[config.mk]
export PLATFORM = ihp-sg13g2
export DESIGN_NAME = uart_fifo_rx
export DESIGN_NICKNAME = d
export VERILOG_FILES = /design/src/rtl/uart_fifo_rx.sv
export SDC_FILE = /design/constraint.sdc
export NUM_CORES = 1
export LEC_CHECK = 0
export BUFFER_PORTS_ARGS = -buffer_cell sg13g2_buf_2
export CAP_MARGIN = 20
export CORE_MARGIN = 25
export CORE_UTILIZATION = 40
export CTS_CLUSTER_SIZE = 6
export DETAILED_ROUTE_END_ITERATION = 6
export GPL_TIMING_DRIVEN = 0
export SETUP_SLACK_MARGIN = 0.1
export SYNTH_ARGS = -nofsm -noshare
export SYNTH_HDL_FRONTEND = slang
export SYNTH_SLANG_ARGS = --single-unit
[constraint.sdc]
create_clock -name clk -period 1.33 [get_ports clk]
set_input_delay 0.266 -clock clk [delete_from_list [all_inputs] [get_ports clk]]
set_output_delay 0.266 -clock clk [all_outputs]
set_load 0.05 [all_outputs]
[src/rtl/uart_fifo_rx.sv]
// UART receiver (start, WIDTH data bits LSB first, stop) writing valid bytes into a DEPTH-entry FIFO.
// Optional even-parity bit: define UART_RX_PARITY_EN.
module uart_fifo_rx #(
    parameter int WIDTH   = 8,
    parameter int DEPTH   = 16,
    parameter int DIVISOR = 86,
    parameter int LEVEL   = 2
) (
    input  logic             clk,
    input  logic             i_reset,
    input  logic             i_enable,
    input  logic             i_rx,
    input  logic             i_r_en,
    output logic [WIDTH-1:0] o_r_data,
    output logic             o_full,
    output logic             o_afull,
    output logic             o_empty,
    output logic             o_aempty,
    output logic             o_busy,
    output logic             o_frame_err,
    output logic             o_overflow,
    output logic             o_parity_err
);
    localparam int PTR_W = $clog2(DEPTH);
    localparam int CNT_W = PTR_W + 1;
    localparam int BC_W  = $clog2(DIVISOR);
    localparam int IDX_W = $clog2(WIDTH + 1);
    localparam logic [BC_W-1:0]  HALF_LOAD = BC_W'(DIVISOR / 2 - 1);
    localparam logic [BC_W-1:0]  FULL_LOAD = BC_W'(DIVISOR - 1);
    localparam logic [IDX_W-1:0] LAST_IDX  = IDX_W'(WIDTH - 1);

    typedef enum logic [2:0] {
        S_IDLE,
        S_START,
        S_DATA,
`ifdef UART_RX_PARITY_EN
        S_PARITY,
`endif
        S_STOP,
        S_WAIT_IDLE
    } state_t;

    logic [1:0]       sync_reg;
    logic             rx_prev_reg;
    logic             rxs;
    logic             rx_fall;
    state_t           state_reg, state_next;
    logic [BC_W-1:0]  bit_cnt_reg, bit_cnt_next;
    logic [IDX_W-1:0] bit_idx_reg, bit_idx_next;
    logic [WIDTH-1:0] shift_reg, shift_next;
    logic             wr_en, frame_err, overflow;
`ifdef UART_RX_PARITY_EN
    logic             parity_reg, parity_next;
    logic             parity_err;
`endif

    logic [WIDTH-1:0] mem [DEPTH];
    logic [PTR_W-1:0] wr_ptr_reg, rd_ptr_reg;
    logic [CNT_W-1:0] count_reg, count_next;
    logic [WIDTH-1:0] r_data_reg;
    logic             full_reg, afull_reg, empty_reg, aempty_reg;
    logic             rd_en;

    assign rxs     = sync_reg[1];
    assign rx_fall = rx_prev_reg & ~rxs;

    always_ff @(posedge clk) begin
        if (i_reset) begin
            sync_reg    <= 2'b11;
            rx_prev_reg <= 1'b1;
            state_reg   <= S_IDLE;
            bit_cnt_reg <= '0;
            bit_idx_reg <= '0;
            shift_reg   <= '0;
`ifdef UART_RX_PARITY_EN
            parity_reg  <= 1'b0;
`endif
        end else begin
            sync_reg    <= {sync_reg[0], i_rx};
            rx_prev_reg <= rxs;
            state_reg   <= state_next;
            bit_cnt_reg <= bit_cnt_next;
            bit_idx_reg <= bit_idx_next;
            shift_reg   <= shift_next;
`ifdef UART_RX_PARITY_EN
            parity_reg  <= parity_next;
`endif
        end
    end

    always_comb begin
        state_next   = state_reg;
        bit_cnt_next = bit_cnt_reg;
        bit_idx_next = bit_idx_reg;
        shift_next   = shift_reg;
        wr_en        = 1'b0;
        frame_err    = 1'b0;
        overflow     = 1'b0;
`ifdef UART_RX_PARITY_EN
        parity_next  = parity_reg;
        parity_err   = 1'b0;
`endif
        case (state_reg)
            S_IDLE: begin
                if (i_enable && rx_fall) begin
                    state_next   = S_START;
                    bit_cnt_next = HALF_LOAD;
                end
            end
            S_START: begin
                if (bit_cnt_reg == '0) begin
                    // A line that is high again at mid-start-bit was only a glitch
                    if (rxs) begin
                        state_next = S_IDLE;
                    end else begin
                        state_next   = S_DATA;
                        bit_cnt_next = FULL_LOAD;
                        bit_idx_next = '0;
                    end
                end else begin
                    bit_cnt_next = bit_cnt_reg - 1'b1;
                end
            end
            S_DATA: begin
                if (bit_cnt_reg == '0) begin
                    shift_next   = {rxs, shift_reg[WIDTH-1:1]};
                    bit_cnt_next = FULL_LOAD;
                    if (bit_idx_reg == LAST_IDX) begin
`ifdef UART_RX_PARITY_EN
                        state_next = S_PARITY;
`else
                        state_next = S_STOP;
`endif
                    end else begin
                        bit_idx_next = bit_idx_reg + 1'b1;
                    end
                end else begin
                    bit_cnt_next = bit_cnt_reg - 1'b1;
                end
            end
`ifdef UART_RX_PARITY_EN
            S_PARITY: begin
                if (bit_cnt_reg == '0) begin
                    parity_next  = rxs;
                    bit_cnt_next = FULL_LOAD;
                    state_next   = S_STOP;
                end else begin
                    bit_cnt_next = bit_cnt_reg - 1'b1;
                end
            end
`endif
            S_STOP: begin
                if (bit_cnt_reg == '0) begin
                    if (!rxs) begin
                        frame_err  = 1'b1;
                        state_next = S_WAIT_IDLE;
                    end else begin
                        // Return mid-stop-bit so the next start edge is never missed
                        state_next = S_IDLE;
`ifdef UART_RX_PARITY_EN
                        if (^{shift_reg, parity_reg}) parity_err = 1'b1;
                        else
`endif
                        if (full_reg) overflow = 1'b1;
                        else wr_en = 1'b1;
                    end
                end else begin
                    bit_cnt_next = bit_cnt_reg - 1'b1;
                end
            end
            S_WAIT_IDLE: begin
                if (rxs) state_next = S_IDLE;
            end
            default: state_next = S_IDLE;
        endcase
    end

    assign rd_en = i_r_en & ~empty_reg;

    always_comb begin
        count_next = count_reg;
        if (wr_en && !rd_en)      count_next = count_reg + 1'b1;
        else if (rd_en && !wr_en) count_next = count_reg - 1'b1;
    end

    always_ff @(posedge clk) begin
        if (wr_en) mem[wr_ptr_reg] <= shift_reg;
    end

    always_ff @(posedge clk) begin
        if (i_reset) begin
            wr_ptr_reg <= '0;
            rd_ptr_reg <= '0;
            count_reg  <= '0;
            r_data_reg <= '0;
            full_reg   <= 1'b0;
            afull_reg  <= 1'b0;
            empty_reg  <= 1'b1;
            aempty_reg <= 1'b1;
        end else begin
            if (wr_en) wr_ptr_reg <= wr_ptr_reg + 1'b1;
            if (rd_en) begin
                rd_ptr_reg <= rd_ptr_reg + 1'b1;
                r_data_reg <= mem[rd_ptr_reg];
            end
            count_reg  <= count_next;
            full_reg   <= (count_next == CNT_W'(DEPTH));
            afull_reg  <= (count_next >= CNT_W'(DEPTH - LEVEL));
            empty_reg  <= (count_next == '0);
            aempty_reg <= (count_next <= CNT_W'(LEVEL));
        end
    end

    assign o_r_data    = r_data_reg;
    assign o_full      = full_reg;
    assign o_afull     = afull_reg;
    assign o_empty     = empty_reg;
    assign o_aempty    = aempty_reg;
    assign o_busy      = (state_reg != S_IDLE);
    assign o_frame_err = frame_err & ~i_reset;
    assign o_overflow  = overflow & ~i_reset;
`ifdef UART_RX_PARITY_EN
    assign o_parity_err = parity_err & ~i_reset;
`else
    assign o_parity_err = 1'b0;
`endif
endmodule

Word-level counts from Yosys, hierarchy flattened

Memory sizes are Yosys's and may differ from the RTL's. A register that Yosys moved wholly into a read port is not among the register bits.
Cells that the tools add are included.

Input port bits: 5
Memories kept: 1
Output and inout bits: 16
Memory bits (writable): 128
Flip-flop bits (word level): 42
Logic and storage cells: 95

Reduce and logical (&&, ||, !) cells: 15
Muxes and demuxes: 35
Bitwise logic cells: 7
$add $sub $neg: 6
Order comparisons: 2
Eq/ne operators: 16

Memories:

| memory | words | width | rd ports | clocked after memory_dff | wr ports | RTL line | RTL |
|---|---|---|---|---|---|---|---|
| mem    | 16    | 8     | 1        | 1                        | 1        | 57       | `logic [WIDTH-1:0] mem [DEPTH];` |

Operators with widths:

| operator              | count |
|---|---|
| $mux W7               | 5 |
| $pmux W7 S4           | 1 |
| $mux W3               | 7 |
| $ne A2 B2 Y1 const B  | 9 |
| $mux W4               | 4 |
| $pmux W3 S5           | 1 |
| $mux W1               | 13 |
| $add A4 B1 Y4 const B | 3 |
| $mux W5               | 2 |
| $pmux W4 S2           | 1 |
| $logic_not A7 Y1      | 1 |
| $sub A7 B1 Y7 const B | 1 |
| $eq A3 B2 Y1 const B  | 2 |
| $reduce_and A6 Y1     | 1 |
| $add A5 B1 Y5 const B | 1 |
| $eq A5 B5 Y1 const B  | 1 |
| $ge A5 B4 Y1 const B  | 1 |
| $le A5 B2 Y1 const B  | 1 |
| $logic_not A5 Y1      | 1 |
| $reduce_and A5 Y1     | 1 |
| $sub A5 B1 Y5 const B | 1 |
| $and A1 B1 Y1         | 4 |
| $eq A4 B3 Y1 const B  | 1 |
| $reduce_and A4 Y1     | 1 |
| other kinds (12)      | 17 |

Longest topological paths before layout

Depth in word-level cells: 9
Mapped depth: 10

Worst setup path before layout

No wires, ideal clock.

Kind: register -> register
From: reg bit_cnt_reg[3]
To: mem mem[13][1]
Path slack: -0.060 ns
Setup time: 0.122 ns
Cell stages (with the launch flop): 9
Data arrival time: 1.267 ns
Cells stage by stage: dfrbpq_1 buf_8 or4_1 or4_1 buf_4 nor3_2 nor2b_2 buf_8 mux2_1

Longest elaborated chain between the ends: 5

RTL lines:

| item                          | RTL line | RTL |
|---|---|---|
| start: declaration            | 48       | `logic [BC_W-1:0] bit_cnt_reg, bit_cnt_next;` |
| start signal: assignment      | 82       | `bit_cnt_reg <= bit_cnt_next;` |
| $logic_not A7 Y1              | 153      | `if (bit_cnt_reg == '0) begin` |
| $mux W1                       | 153      |  |
| $mux W1                       | 103      | `case (state_reg)` |
| $mux W1                       | 187      | `if (wr_en) mem[wr_ptr_reg] <= shift_reg;` |
| $mux W1 (not written as such) | 187      |  |
| end: declaration              | 57       |  |

Every way passes these cells.

Final worst setup path

From: reg bit_cnt_reg[0]
To: mem mem[14][1]

The elaborated chain is that of the path after synthesis.

==> summary.txt <==
Status
  • Status: finished, violations left
  • Failing checks: fanout limit, setup timing

STA
  • Setup violators final: 152
  • Fmax: around 660 MHz
  • Worst-Margin Slew: 0.3196 ns
  • Crit path time final: approximately 1.5 ns
  • Pins over their slew limit: 0
  • Period utilization: 1.144
  • Final setup margin: -0.1913 ns
  • TNS Setup: -21.75 ns
  • Max-fanout violation count: 1
  • RSZ-0062 raised after global routing: yes
  • Max Clock Skew: approximately 0.0055 ns
  • Final hold violation count: 0
  • Slew headroom: 0.8725
  • Hold WS: ~0.038 ns

Synth
  • Avg Cell Area, Syn: between 20 and 25 um^2
  • Seq/Total Area, Yosys: 0.5570
  • Mapped Cells: 663
  • Most used flip-flop cell after synthesis: dfrbpq_1
  • Simple-gate portion of the synthesized area: 0.09168
  • Mux contribution to synthesized area: 0.2515
  • Seq cells post-synth: about 180
  • Compound-Gate Fraction of Synth Area: 0.03974
  • Area leader, netlist: dfrbpq_1
  • Largest family of logic cells by synthesized area: multiplexers
  • Library cells used by synthesis: 40
  • Synth top area share: 0.5570
  • Synth warn: 1
  • Synthesized area: ~0.016 mm^2
  • Largest cells by area after synthesis: dfrbpq_1 (56%), mux2_1 (15%), mux4_1 (9.7%)
  • Post-synthesis xor/xnor area fraction: 0.01113

Detailed routing
  • Routed Antenna Nets: 0
  • WL per Instance: 27.55 um
  • Routed vias: slightly below 6000
  • Final WL: roughly 28 mm
  • Number of DRC markers in iteration 0: 312
  • Drt pass-1 iters: 4
  • Vias per inst: about 5.7
  • Residual DRC: 0

Cells and area
  • Layout fillers: around 1900
  • Max reg flops: between 100 and 150
  • Non-Filler Instances: ~1000
  • Share of cells above drive strength 1: 0.2059
  • Diode count: 0
  • Synth-to-layout area growth: 31.44%
  • Commonest non-fill, non-tap cell in the layout: tiehi
  • Commonest non-fill, non-tap cells in the layout: tiehi (178), dfrbpq_1 (169), mux2_1 (133)
  • Nets: approximately 1000

Place
  • Dpl ws: -0.7308 ns
  • IO buf count: 19
  • Placed cell count: approximately 900
  • GPL Wtd Cong: between 0.4 and 0.5
  • DP HPWL: 19.80 mm

Global routing
  • Largest net degree at the start of global routing: 17
  • Vias in the first global route: just over 6000
  • Grt ovf: 0
  • Global-route wire length before repair: about 43 mm
  • Initial antenna violation count: 0
  • Total global-route track usage: 0.06125

Worst setup path
  • Crit. End Element: register
  • CP max-delay cell: dfrbpq_2
  • Crit-path leading delay family: simple AND/OR/NAND/NOR gates
  • Setup CP Type: reg -> reg
  • Crit-path cells: or3_1, buf_8, nor4_2, buf_8, buf_16, buf_8, and4_1, buf_8, mux2_1
  • Worst EP arrival: around 1.8 ns
  • Critical path buffers and inverters: 5
  • Critical Path Fanout Max: 8
  • Worst path required time: around 1.6 ns
  • CP peak stage delay: 0.20 ns
  • Most frequent CP cell: buf_8
  • Worst Setup Start Kind: register

Power
  • P_leak: 1255 nW
  • Switch Pwr: 2.650 mW
  • Comb pwr share: 0.128
  • Overall power: roughly 15 mW
  • Internal: between 10 and 15 mW
  • Clk network pwr share: 0.364
  • VDD IR max: around 11000 uV
  • Flop pwr share: 0.508
  • Power Dens Cells: 715.5 mW/mm^2
  • Net Sw Frac: 0.1800

Floorplanning
  • Placeable Area: between 0.03 and 0.04 mm^2
  • Tap Count: 0
  • Initial cell density of the core: 0.4116
  • Die area: between 0.06 and 0.07 mm^2
  • I/O pin count: 21
  • Height of the die: approximately 250 um
  • Row cnt: approximately 50
  • Die Span X: between 200 and 250 um

Hold path
  • Hold WC Path Type: in -> reg

Clock network
  • TritonCTS Buffers: between 40 and 50
  • Sink Count: ~180
  • # hold bufs at CTS: 0
  • Reg clk slew, reported paths: 0.03 ns
  • Clock Tree Buf Depth: 3
  • Clk root buf: buf_8
  • CTS tree: built
  • H-tree depth: 5
  • Worst skew pair latency: 0.37 ns

Job
  • Max-cap violations: 0
-- logic make-up after synthesis --
group,Yosys count
compound gates,64
xor+xnor,12
buf+inv,77
flops,178
mux,173
other cells,2
simple gates,157
-- synthesized netlist by cell type (3+ instances only) --
| library cell | number |
|---|---|
| or2_1 | 3 |
| nand3_1 | 9 |
| buf_8 | 7 |
| mux2_1 | 133 |
| nor2b_1 | 9 |
| and3_1 | 3 |
| inv_1 | 11 |
| mux4_1 | 40 |
| buf_4 | 11 |
| nor3_1 | 13 |
| and2_1 | 4 |
| nor2_1 | 29 |
| nand2_2 | 4 |
| nor4_1 | 3 |
| nand4_1 | 3 |
| xor2_1 | 6 |
| nor3_2 | 4 |
| xnor2_1 | 6 |
| a21o_1 | 4 |
| a22oi_1 | 6 |
| buf_1 | 38 |
| or4_1 | 5 |
| nand2_1 | 51 |
| a21oi_1 | 32 |
| o21ai_1 | 19 |
| dfrbpq_1 | 178 |
| nand2b_1 | 3 |
| buf_2 | 10 |
-- through the flow --
stage	utilization	area, um^2
6_report	0.5411	20580
5_1_grt	0.5411	20580
4_1_cts	0.5312	20200
3_5_place_dp	0.4593	17470
3_3_place_gp	0.4520	17190
2_1_floorplan	-	17020
-- area by class of cell --
class / count / area, um^2 / area share
clock buffer: 49 / 1504 / 0.07310
inverter: 11 / 78.02 / 0.003792
tie: 179 / 1299 / 0.06313
multi-input combinational: 406 / 6336 / 0.3079
buffer: 66 / 979.8 / 0.04761
clock inverter: 14 / 76.20 / 0.003703
sequential: 178 / 8736 / 0.4246
timing repair buffer: 117 / 1568 / 0.07618
-- power groups by stage --
stage                     clock network (mW)  logic (mW)  registers (mW)
final                                   5.36        1.88            7.48
after global routing                    5.66        1.99            7.49
after CTS                               5.41        1.75            7.48
after detailed placement                   0        1.45            7.55
after global placement                     0        1.39            7.54
after floorplan                            0        1.10            7.60
-- layer usage --
metal   vias up  track usage  part of all wire  routed length (um)
Metal1     3076            -                 -                   -
Metal2     2620       0.1501              0.53               14980
Metal3      104      0.09970              0.44               12430
Metal4        0    0.0002805             0.024                 686
Metal5        -            0                 0                   0
-- path summary, 6_finish.rpt --
kind / start / endpoint / slack (ns) / cells past startpoint
setup reg to reg: bit_cnt_reg[0] / mem[14][1] / -0.19 / 9
hold / removal: i_reset / count_reg[1] / 0.04 / 2
hold reg to reg: sync_reg[0] / sync_reg[1] / 0.28 / 1
setup / recovery: bit_cnt_reg[0] / mem[14][1] / -0.19 / 9
-- timing repair --
item                                    in CTS  in global routing
gates resized for setup                    104                 51
hold endpoints to repair                     0                  0
endpoints found under the setup margin     171                175
pin swaps                                   21                 15
setup buffers                               52                  8
Note: power is estimated with default switching activity, not from simulation.
